==> src/rtl/display_scan_ctrl.sv <==
// Four-digit display scan controller: prescaled digit select, anode dead time and frame-synchronised display commit.
// Optional define LEADING_ZERO_BLANK_EN blanks leading-zero digits 3..1 during their lit slot.
module display_scan_ctrl #(
    parameter int PRESCALE    = 50000,
    parameter int DEAD_CYCLES = 16,
    parameter int CNT_W       = 16
) (
    input  logic        clk_i,
    input  logic        rst_i,
    input  logic        en_i,
    input  logic        load_i,
    input  logic [15:0] din_i,
    output logic [1:0]  sel_o,
    output logic [15:0] disp_o,
    output logic [3:0]  digit_n_o,
    output logic        frame_tick_o,
    output logic        busy_o
);

    // state   | meaning
    // ST_SHOW | anode of digit sel lit for PRESCALE cycles
    // ST_DEAD | all anodes off for DEAD_CYCLES cycles while the mux settles on the new sel
    localparam logic [0:0] ST_SHOW = 1'b0;
    localparam logic [0:0] ST_DEAD = 1'b1;

    localparam logic             HAS_DEAD  = (DEAD_CYCLES > 0);
    localparam logic [CNT_W-1:0] SHOW_LAST = CNT_W'(PRESCALE - 1);
    localparam logic [CNT_W-1:0] DEAD_LAST = CNT_W'((DEAD_CYCLES > 0) ? DEAD_CYCLES - 1 : 0);
    localparam logic [CNT_W-1:0] CNT_ONE   = CNT_W'(1);

    logic [0:0]       state_q,   state_d;
    logic [CNT_W-1:0] cnt_q,     cnt_d;
    logic [1:0]       sel_q,     sel_d;
    logic [3:0]       digit_n_q, digit_n_d;
    logic [15:0]      disp_q,    disp_d;
    logic [15:0]      pending_q, pending_d;
    logic             busy_q,    busy_d;
    logic             ft_q,      ft_d;
    logic             commit;
    logic [3:0]       blank_mask;

    always_comb begin
        state_d   = state_q;
        cnt_d     = cnt_q;
        sel_d     = sel_q;
        disp_d    = disp_q;
        pending_d = pending_q;
        busy_d    = busy_q;
        commit    = 1'b0;

        if (en_i) begin
            case (state_q)
                ST_SHOW: begin
                    if (cnt_q == SHOW_LAST) begin
                        cnt_d   = '0;
                        sel_d   = sel_q + 2'd1;
                        commit  = (sel_q == 2'd3);
                        state_d = HAS_DEAD ? ST_DEAD : ST_SHOW;
                    end else begin
                        cnt_d = cnt_q + CNT_ONE;
                    end
                end
                ST_DEAD: begin
                    if (cnt_q == DEAD_LAST) begin
                        cnt_d   = '0;
                        state_d = ST_SHOW;
                    end else begin
                        cnt_d = cnt_q + CNT_ONE;
                    end
                end
                default: begin
                    cnt_d   = '0;
                    state_d = ST_SHOW;
                end
            endcase
        end

        ft_d = commit;

        // Commit uses the pending value as it stood before this edge, so a coincident load waits a frame.
        if (commit && busy_q) begin
            disp_d = pending_q;
            busy_d = 1'b0;
        end
        if (load_i) begin
            pending_d = din_i;
            busy_d    = 1'b1;
        end
    end

`ifdef LEADING_ZERO_BLANK_EN
    assign blank_mask = {~|disp_d[15:12], ~|disp_d[15:8], ~|disp_d[15:4], 1'b0};
`else
    assign blank_mask = 4'b0000;
`endif

    // Anodes are computed from next-state values so they stay registered yet aligned with sel.
    always_comb begin
        digit_n_d = digit_n_q;
        if (en_i) begin
            if (state_d == ST_SHOW) begin
                digit_n_d = ~(4'b0001 << sel_d) | blank_mask;
            end else begin
                digit_n_d = 4'b1111;
            end
        end
    end

    always_ff @(posedge clk_i) begin
        if (rst_i) begin
            state_q   <= ST_SHOW;
            cnt_q     <= '0;
            sel_q     <= 2'd0;
            digit_n_q <= 4'b1110;
            disp_q    <= 16'h0000;
            pending_q <= 16'h0000;
            busy_q    <= 1'b0;
            ft_q      <= 1'b0;
        end else begin
            state_q   <= state_d;
            cnt_q     <= cnt_d;
            sel_q     <= sel_d;
            digit_n_q <= digit_n_d;
            disp_q    <= disp_d;
            pending_q <= pending_d;
            busy_q    <= busy_d;
            ft_q      <= ft_d;
        end
    end

    assign sel_o        = sel_q;
    assign disp_o       = disp_q;
    assign digit_n_o    = digit_n_q;
    assign frame_tick_o = ft_q;
    assign busy_o       = busy_q;

endmodule

==> config.mk <==
export PLATFORM = asap7
export DESIGN_NAME = display_scan_ctrl
export DESIGN_NICKNAME = d
export VERILOG_FILES = /design/src/rtl/display_scan_ctrl.sv
export SDC_FILE = /design/constraint.sdc
export NUM_CORES = 1
export LEC_CHECK = 0
export BUFFER_PORTS_ARGS = -buffer_cell BUFx2_ASAP7_75t_R
export CORE_MARGIN = 2
export CORE_UTILIZATION = 35
export CORNER = BC
export DETAILED_ROUTE_END_ITERATION = 8
export RECOVER_POWER = 50
export SYNTH_ARGS = -nofsm -noshare
export SYNTH_HDL_FRONTEND = slang
export SYNTH_SLANG_ARGS = --single-unit
==> constraint.sdc <==
# times in ps, capacitances in fF
create_clock -name clk_i -period 540 [get_ports clk_i]
set_input_delay 162 -clock clk_i [delete_from_list [all_inputs] [get_ports clk_i]]
set_output_delay 162 -clock clk_i [all_outputs]
set_load 1 [all_outputs]
==> key figures, run 1 <==
Routing
  – Vias per inst: 5.91
  – Wire length on M3: 270 um
  – M4 WL: 37 um
  – Post-Route WL: 611 um
  – # DRC: 0
  – DRT antenna net count: 0
  – WL per Instance: 1.61 um
  – M2 wire length: 263 um
  – Vias: 2240
  – Starting DRC count in detailed routing: 55
  – First-pass DRT Iterations: 4

Pwr
  – Pwr Density: 8190 nW/um^2
  – Leak: 0.0248 uW
  – VDD IR max: 0.00215 V

Worst setup path
  – Crit path launch type: input port
  – Worst EP required: 573 ps
  – Worst Path Arrival: 418 ps
  – CP cell instances: BUFx2 -> INVx1 -> OR4x1 -> OR5x1 -> NAND2x1 -> OA211x2
  – Slowest CP cell: OR5x1
  – Endpoint type of the worst setup path: register
  – R2r setup slk: 252 ps
  – Peak fanout along the critical path: 32
  – WS Path Type: in -> reg
  – Slowest Stage Delay on Critical Path: 104 ps

Floorplanning
  – Rows: 36
  – Die Y: 14.0 um
  – Io pins: 44
  – Starting density of the core: 36.5%
  – Core Area: 96.6 sq um
  – Die outline width: 14.0 um
  – Die area: 197 sq um

Layout
  – Ant. Diodes: 0
  – Area Overhead vs Synth: 16.0%
  – Final instance area: 40.9 sq um
  – Share of cells above drive strength 1: 38.1%
  – Fin nets: 322

CTS
  – Skew-Pair Late Insertion Delay: 44 ps
  – CTS Root Cell: BUFx2
  – Post-CTS Setup Bufs: 0
  – Clk sinks: 57
  – CTS tree: done
  – PostCTS Resize Cnt: 0
  – H-Tree Depth: 3
  – CTS clock-pin slew for the worst setup and hold paths: 22 ps
  – Max Buffers Root-to-Sink: 2
  – Num CTS Buffers: 9
  – Number of hold buffers added after CTS: 0

Placed design
  – Placed Area: 38.9 sq um
  – GP Congestion: 0.534
  – Pre-CTS setup slack: 122 ps
  – Post-detail-place hpwl: 443 um
  – Port Buf Inserts: 43

Synthesis
  – Syn Area/Cell: 0.134 sq um
  – Synth unique cells: 26
  – Mapped Area: 35.3 sq um
  – Synthesized Nets: 283
  – Seq/Total Area, Yosys: 47.1%
  – Yosys warnings: 1
  – Top-area cell type share of the netlist area: 47.1%
  – Synth top cells by count: DFFHQNx1 (57), INVx1 (44), NAND2x1 (44)
  – Asr flop ratio synth: 0%
  – Most common flop cell mapped by yosys: DFFHQNx1
  – Area contributors post-synth: DFFHQNx1 (47%), NAND2x1 (11%), OA211x2 (11%), INVx1 (5.5%), AND3x1 (3.2%)
  – Seq cells post-synth: 57
  – Most common cell in the netlist: DFFHQNx1
  – Post-Synthesis Cells: 263
  – Largest area contributor in the netlist: DFFHQNx1

STA
  – Final Slew Violations: 0
  – Period utilisation layout: 71.2%
  – Hold slack: 40.2 ps
  – Final Hold Viols: 0
  – Setup_tns: 0 ps
  – RSZ-0062 raised after global routing: false
  – Worst-Margin Slew: 199 ps
  – Maximum clock rate: 2600 MHz
  – Final min period: 385 ps
  – Rel. slew slack: 37.9%
  – Worst clock skew: 3.41 ps
  – Fin worst setup slack: 155 ps
  – Setup-failing EPs final: 0

GRT
  – Total GRT Usage: 3.88%
  – First-pass GRT wire length: 984 um
  – Largest net degree at the start of global routing: 44
  – Total gr overflow: 0
  – Vias in the first global route: 2184

Min path
  – Hold Path Class: reg -> reg

Flow run
  – Max-cap violations: 0

Outcome
  – Outcome: finished, final reports clean
==> where the power goes <==
group / switching [uW] / total [uW] / internal, uW
logic: 9.29 / 20.4 / 11.1
clock network: 60.6 / 149 / 88.0
registers: 3.39 / 166 / 162
total: 73.3 / 335 / 262
==> per-stage QoR <==
step	utilization (%)	total power, uW	instances
global route	42.4	344	379
global placement	40.3	193	363
detailed placement	40.3	193	363
floorplan	-	188	263
CTS	42.4	338	379
finish	42.4	335	379
==> cell usage in the layout, fill, tap and decap left out, drive strengths merged, types with 4 or more instances in the layout <==
cell type  Yosys  layout
BUF           16      58
DFFHQN        57      57
INV           45      47
NAND2         44      44
OA211         32      32
AND3          13      13
OR3            8       8
AND2           7       7
OR5            6       6
OAI21          6       6
OR2            5       5
OR4            5       5
OA21           5       5
XOR2           4       4
==> worst max-delay path, delay by kind of cell <==
kind | cells | cell delay [ps]
buf+inv | 2 | 41
compound gates | 1 | 23
simple gates | 3 | 177
==> worst paths after layout <==
kind / start / to / cells past startpoint
max reg2reg: cnt_q[2]$_SDFFE_PP0P_ / disp_o[11]$_SDFFE_PP0P_ / 5
min: cnt_q[12]$_SDFFE_PP0P_ / cnt_q[12]$_SDFFE_PP0P_ / 1
min reg2reg: cnt_q[12]$_SDFFE_PP0P_ / cnt_q[12]$_SDFFE_PP0P_ / 1
max: en_i / disp_o[11]$_SDFFE_PP0P_ / 6
==> logic make-up after synthesis <==
logic type	count (synthesis)	share of synthesized area [%]
xor gates and xnor gates	6	2.73
and+or+nand+nor	91	23.6
DFF	57	47.1
buffers and inverters	61	10.3
AOI/OAI and AO/OA	48	16.2
==> area by class of cell <==
class | instances | area, sq um
fillers | 500 | 55.7
flip-flops and latches | 57 | 16.6
multi-input cells | 145 | 15.0
repair buffers | 44 | 3.21
well taps | 72 | 2.10
inverters | 45 | 1.97
clock buffers | 14 | 1.87
clock inverters | 2 | 0.146
==> state kept, by name, summed over array words and instances, names as in the netlist <==
name and count:
busy_o 1, pending_q 16, cnt_q 16, frame_tick_o 1, disp_o 16, digit_n_o 4, sel_o 2, state_q 1
==> layer usage <==
layer / track usage [%] / part of all wire (%) / up-vias
M7: 0 / 0 / -
M3: 6.89 / 44 / 97
M5: 2.27 / 6.4 / 0
M4: 1.47 / 6.1 / 41
M6: 0 / 0 / 0
M1: - / - / 947
M2: 8.52 / 43 / 1155
Power figures use the tool's default switching activity.
==> inputs of run 2 (changes only) <==
Clock period 540 ps to 320 ps, I/O delays scaled along.
==> key figures, run 2 (synthesis results as in run 1) <==
Worst setup path
  – Crit path launch type: register
  – Peak fanout along the critical path: 10 (-69%)
  – Worst r2r path cells: 6 (+1)
  – Worst Path Arrival: 279 ps (-139 ps)
  – WS Path Type: reg -> reg
  – Endpoint type of the worst setup path: register
  – R2r startpoint: cnt_q[8]$_SDFFE_PP0P_
  – FF-to-FF End: disp_o[4]$_SDFFE_PP0P_
  – R2r setup slk: 79 ps (-173 ps)
  – Worst EP required: 358 ps (-216 ps)

Floorplanning
  – Die area: 197 sq um (unchanged)
  – Rows: 36 (unchanged)
  – Die Y: 14.0 um (unchanged)
  – Die outline width: 14.0 um (unchanged)
  – Core Area: 96.6 sq um (unchanged)
  – Io pins: 44 (unchanged)
  – Starting density of the core: 36.5% (unchanged)

CTS
  – Num CTS Buffers: 9 (unchanged)
  – H-Tree Depth: 3 (unchanged)
  – CTS Root Cell: BUFx2
  – CTS clock-pin slew for the worst setup and hold paths: 25 ps (+3 ps)
  – Skew-Pair Late Insertion Delay: 46 ps (+2 ps)
  – Post-CTS Setup Bufs: 0 (unchanged)
  – Number of hold buffers added after CTS: 0 (unchanged)
  – PostCTS Resize Cnt: 0 (unchanged)
  – CTS tree: done
  – Clk sinks: 57 (unchanged)
  – Max Buffers Root-to-Sink: 2 (unchanged)

Routing
  – DRT antenna net count: 0 (unchanged)
  – WL per Instance: 1.65 um (+2.3%)
  – First-pass DRT Iterations: 4 (unchanged)
  – M4 WL: 41 um (+11%)
  – # DRC: 0 (unchanged)
  – Wire length on M3: 279 um (+3.3%)
  – Vias per inst: 5.96 (+0.81%)
  – Post-Route WL: 633 um (+3.6%)
  – M2 wire length: 276 um (+4.9%)
  – Vias: 2288 (+2.1%)
  – Starting DRC count in detailed routing: 66 (+20%)

Flow run
  – Max-cap violations: 0 (unchanged)

Pwr
  – Clk pwr share: 45.6% (+1.2 points)
  – Gate power share: 6.0% (about the same)
  – Psw: 136 uW (+85%)
  – Pwr Density: 13900 nW/um^2 (+70%)
  – Sw Share: 23.6% (+1.7 points)
  – Sequential share of power: 48.5% (-1.0 points)
  – Leak: 0.0257 uW (+3.2%)
  – VDD IR max: 0.00413 V (+92%)
  – Internal: 441 uW (+69%)

STA
  – Setup_tns: 0 ps (unchanged)
  – Worst-Margin Slew: 105 ps (-93.6 ps)
  – Maximum clock rate: 4150 MHz
  – Period utilisation layout: 75.3%
  – Hold slack: 40.0 ps (-0.199 ps)
  – RSZ-0062 raised after global routing: false
  – Final Slew Violations: 0 (unchanged)
  – Worst clock skew: 4.07 ps (+0.667 ps)
  – Fin worst setup slack: 79.0 ps (-76.3 ps)
  – Rel. slew slack: 67.2% (+29 points)
  – Setup-failing EPs final: 0 (unchanged)
  – Final min period: 241 ps
  – Final Hold Viols: 0 (unchanged)

Placed design
  – Pre-CTS setup slack: 48.4 ps (-73.7 ps)
  – Port Buf Inserts: 43 (unchanged)
  – Post-detail-place hpwl: 462 um (+4.3%)
  – Placed Area: 39.5 sq um (+1.4%)
  – GP Congestion: 0.532 (-0.37%)

GRT
  – Largest net degree at the start of global routing: 34 (-23%)
  – First-pass GRT wire length: 1020 um (+3.9%)
  – Vias in the first global route: 2181 (-0.14%)
  – Total GRT Usage: 4.04% (+0.16 points)
  – Total gr overflow: 0 (unchanged)

Outcome
  – Outcome: finished, final reports clean

Min path
  – Hold Path Class: reg -> reg
  – Hold endpoint: cnt_q[12]$_SDFFE_PP0P_
  – Hold_sp: cnt_q[12]$_SDFFE_PP0P_
  – Worst Hold Path Cells: 1 (unchanged)

Layout
  – Final instance area: 41.5 sq um (+1.4%)
  – Ant. Diodes: 0 (unchanged)
  – Share of cells above drive strength 1: 39.4% (+1.3 points)
  – Area Overhead vs Synth: 17.6%
  – Fin nets: 327 (+1.6%)
  – Commonest non-fill, non-tap cell in the layout: DFFHQNx1
  – Commonest non-fill, non-tap cells in the layout: DFFHQNx1 (57), BUFx2 (55), INVx1 (44), NAND2x1 (44), OA211x2 (32)
-- run 2: routing by layer --
layer / global-route usage (%) / up-vias / share of wire, %
M3: 7.05 / 91 / 44
M1: - / 957 / -
M6: 0 / 0 / 0
M4: 1.85 / 40 / 6.5
M5: 2.12 / 0 / 5.8
M2: 8.91 / 1200 / 44
M7: 0 / - / 0
-- run 2: through the flow --
stage	util (%)	instances	total power [uW]
global route	42.9	384	591
finish	42.9	384	577
detailed placement	40.9	368	326
floorplan	-	263	317
global placement	40.9	368	325
CTS	43.1	384	580
-- run 2: worst max-delay path by stage --
stage                                   end  cells after the start                  start
finish               disp_o[4]$_SDFFE_PP0P_                      6  cnt_q[8]$_SDFFE_PP0P_
CTS                  disp_o[4]$_SDFFE_PP0P_                      6  cnt_q[8]$_SDFFE_PP0P_
floorplan           disp_o[12]$_SDFFE_PP0P_                      9                   en_i
detailed placement   cnt_q[10]$_SDFFE_PP0P_                      6                   en_i
global placement     cnt_q[10]$_SDFFE_PP0P_                      6                   en_i
global route        disp_o[14]$_SDFFE_PP0P_                      6  cnt_q[8]$_SDFFE_PP0P_
-- run 2: critical path, cell delays in order (launching register included) --
cell and delay, ps:
DFFHQNx1 47, OR2x2 22, OR5x1 44, OR5x1 57
BUFx3 30, NAND2x1 10, OA211x2 20
-- run 2: cell type report --
cell class / count / area, sq um
clock buffers: 12 / 1.76
clock inverters: 4 / 0.321
fillers: 483 / 55.1
inverters: 45 / 2.00
multi-input cells: 145 / 15.0
flip-flops and latches: 57 / 16.6
well taps: 72 / 2.10
repair buffers: 49 / 3.67
-- run 2: power by group through the flow --
stage / combinational, uW / clock, uW / sequential, uW
6_report: 34.6 / 263 / 280
5_1_grt: 36.7 / 274 / 280
4_1_cts: 35.3 / 265 / 280
3_5_place_dp: 35.2 / 0 / 291
3_3_place_gp: 35.1 / 0 / 290
2_1_floorplan: 27.0 / 0 / 290
==> inputs of run 3 (changes only) <==
Settings changed: ABC_AREA set to 1.
Clock period 320 ps to 211 ps, I/O delays scaled along.
==> key figures, run 3 <==
GRT
  – Total gr overflow: 0 (unchanged)
  – Vias in the first global route: 2749 (+26%)
  – First-pass GRT wire length: 1340 um (+31%)
  – Largest net degree at the start of global routing: 34 (unchanged)
  – Total GRT Usage: 4.52% (+0.48 points)

CTS
  – Clk sinks: 57 (unchanged)
  – Max Buffers Root-to-Sink: 2 (unchanged)
  – CTS tree: done
  – CTS Root Cell: BUFx4
  – Skew-Pair Late Insertion Delay: 47 ps (about the same)
  – CTS clock-pin slew for the worst setup and hold paths: 18 ps (-7 ps)
  – H-Tree Depth: 3 (unchanged)
  – Num CTS Buffers: 9 (unchanged)
  – Number of hold buffers added after CTS: 0 (unchanged)

Floorplanning
  – Die Y: 15.0 um (+6.7%)
  – Starting density of the core: 35.8% (-0.75 points)
  – Rows: 40 (+11%)
  – Die outline width: 15.0 um (+6.7%)
  – Die area: 224 sq um (+14%)
  – Core Area: 118 sq um (+22%)
  – Io pins: 44 (unchanged)

Synthesis
  – Area contributors post-synth: DFFHQNx1 (39%), NAND2x1 (7.9%), AOI21x1 (6.9%), OA211x2 (4.7%), AO21x1 (4.6%)
  – Seq cells post-synth: 57 (unchanged)
  – Most common flop cell mapped by yosys: DFFHQNx1
  – Most common cell in the netlist: DFFHQNx1
  – Largest area contributor in the netlist: DFFHQNx1
  – Synth top cells by count: DFFHQNx1 (57), INVx1 (44), NAND2x1 (38)
  – Post-Synthesis Cells: 329 (+25%)
  – Asr flop ratio synth: 0% (unchanged)
  – Seq/Total Area, Yosys: 39.4% (-7.7 points)
  – Yosys warnings: 1 (unchanged)
  – Syn Area/Cell: 0.128 sq um (-4.5%)
  – Synth unique cells: 33 (+27%)
  – Synthesized Nets: 349 (+23%)
  – Top-area cell type share of the netlist area: 39.4% (-7.7 points)
  – Mapped Area: 42.1 sq um (+19%)

Min path
  – Hold Path Class: in -> reg

Flow run
  – Max-cap violations: 0 (unchanged)

STA
  – Hold slack: 34.8 ps (-5.24 ps)
  – Period utilisation layout: 95.6% (+20 points)
  – Final Slew Violations: 0 (unchanged)
  – Maximum clock rate: 4960 MHz (+20%)
  – Worst clock skew: 3.28 ps (-0.798 ps)
  – Final Hold Viols: 0 (unchanged)
  – Setup-failing EPs final: 0 (unchanged)
  – Rel. slew slack: 81.9% (+15 points)
  – Fin worst setup slack: 9.38 ps (-69.6 ps)
  – Final min period: 202 ps (-39.4 ps)
  – Worst-Margin Slew: 58.0 ps (-47.0 ps)

Routing
  – WL per Instance: 1.70 um (+3.3%)
  – Vias per inst: 6.08 (+2.1%)
  – Starting DRC count in detailed routing: 23 (-65%)
  – # DRC: 0 (unchanged)
  – Post-Route WL: 802 um (+27%)
  – First-pass DRT Iterations: 3 (-1)
  – Vias: 2864 (+25%)
  – DRT antenna net count: 0 (unchanged)

Layout
  – Area Overhead vs Synth: 18.1%
  – Commonest non-fill, non-tap cells in the layout: DFFHQNx1 (56), BUFx2 (47), INVx1 (44)
  – Ant. Diodes: 0 (unchanged)
  – Share of cells above drive strength 1: 33.2% (-6.2 points)
  – Commonest non-fill, non-tap cell in the layout: DFFHQNx1
  – Final core utilization: 42.3% (-0.70 points)
  – Fin nets: 406 (+24%)

Worst setup path
  – Peak fanout along the critical path: 17 (+7)
  – Worst EP required: 245 ps (-112 ps)
  – Endpoint type of the worst setup path: register
  – WS Path Type: reg -> reg
  – Crit path launch type: register
  – Worst Path Arrival: 236 ps (-43 ps)

Placed design
  – Port Buf Inserts: 43 (unchanged)
  – Pre-CTS setup slack: 6.18 ps (-42.3 ps)
  – GP Congestion: 0.528 (-0.60%)
  – Post-detail-place hpwl: 601 um (+30%)

Pwr
  – VDD IR max: 0.00556 V (+35%)
  – Pwr Density: 16500 nW/um^2 (+19%)
  – Total power: 822 uW (+42%)
  – Leak: 0.0309 uW (+21%)

Outcome
  – Outcome: finished, final reports clean
## run 3: cell count changes in the layout (fill, tap and decap cells not counted), moves of 6 or more
cell	delta
OR3x1	-7
OA211x2	-15
BUFx4	+9
AOI21x1	+24
NAND2x2	+6
OR5x1	-6
AO21x1	+21
BUFx2	-8
NOR2x1	+20
BUFx3	+15
OR4x1	+12
NAND2x1	-6
## run 3: path summary, 6_finish.rpt
path | to | cells past startpoint | slack, ps | from
setup / recovery | disp_o[12]$_SDFFE_PP0P_ | 8 | 9 | cnt_q[7]$_SDFFE_PP0P_
hold reg to reg | cnt_q[1]$_SDFFE_PP0P_ | 1 | 43 | cnt_q[1]$_SDFFE_PP0P_
hold / removal | pending_q[5]$_SDFFE_PP0P_ | 2 | 35 | din_i[5]
setup reg to reg | disp_o[12]$_SDFFE_PP0P_ | 8 | 9 | cnt_q[7]$_SDFFE_PP0P_
## run 3: report_power, final
part | internal, uW | switching [uW] | leakage [uW]
sequential | 417 | 7.57 | 0.00925
clock | 161 | 174 | 0.00134
combinational | 28.5 | 34.4 | 0.0203
## run 3: worst max-delay path: stages, from the launching register on
cell and delay, ps:
DFFHQNx1 54, NAND2x2 21, NOR2x2 14, NAND2x2 10
NOR2x2 14, NAND3x2 13, NOR2x2 23, AO21x1 25
AOI21x1 8
## run 3: cell families (layout without fill, tap and decap cells)
family	after synthesis	count (layout)	share of synthesized area [%]
AOI/OAI and AO/OA	80	80	20.9
and+or+nand+nor	122	122	29.6
buffers and inverters	67	129	8.96
DFF	57	57	39.4
xor gates and xnor gates	3	3	1.14
## run 3: what timing repair did
item | CTS | global route
setup buffers | 0 | 1
gates resized for setup | 0 | 1
endpoints found under the setup margin | 0 | 2
## run 3: area by class of cell
class	instances	area, sq um
multi-input combinational	205	21.7
sequential	57	16.6
fill	624	68.0
timing repair buffer	66	5.21
inverter	47	2.14
tap	80	2.33
clock buffer	11	1.27
clock inverter	5	0.452
## run 3: layer usage
layer / track usage [%] / vias up / routed length (um)
M1: - / 1203 / -
M2: 10.1 / 1504 / 338
M3: 7.91 / 122 / 354
M4: 2.27 / 35 / 74
M5: 2.05 / 0 / 35
M6: 0 / 0 / 0
M7: 0 / - / 0
## run 3: stage by stage
stage | cells | cell area (sq um) | setup TNS, ps
finish | 471 | 49.8 | 0
global route | 471 | 49.8 | -0.219
CTS | 470 | 49.7 | 0
detailed placement | 454 | 48.0 | 0
global placement | 454 | 48.0 | 0
floorplan | 329 | 42.1 | 0
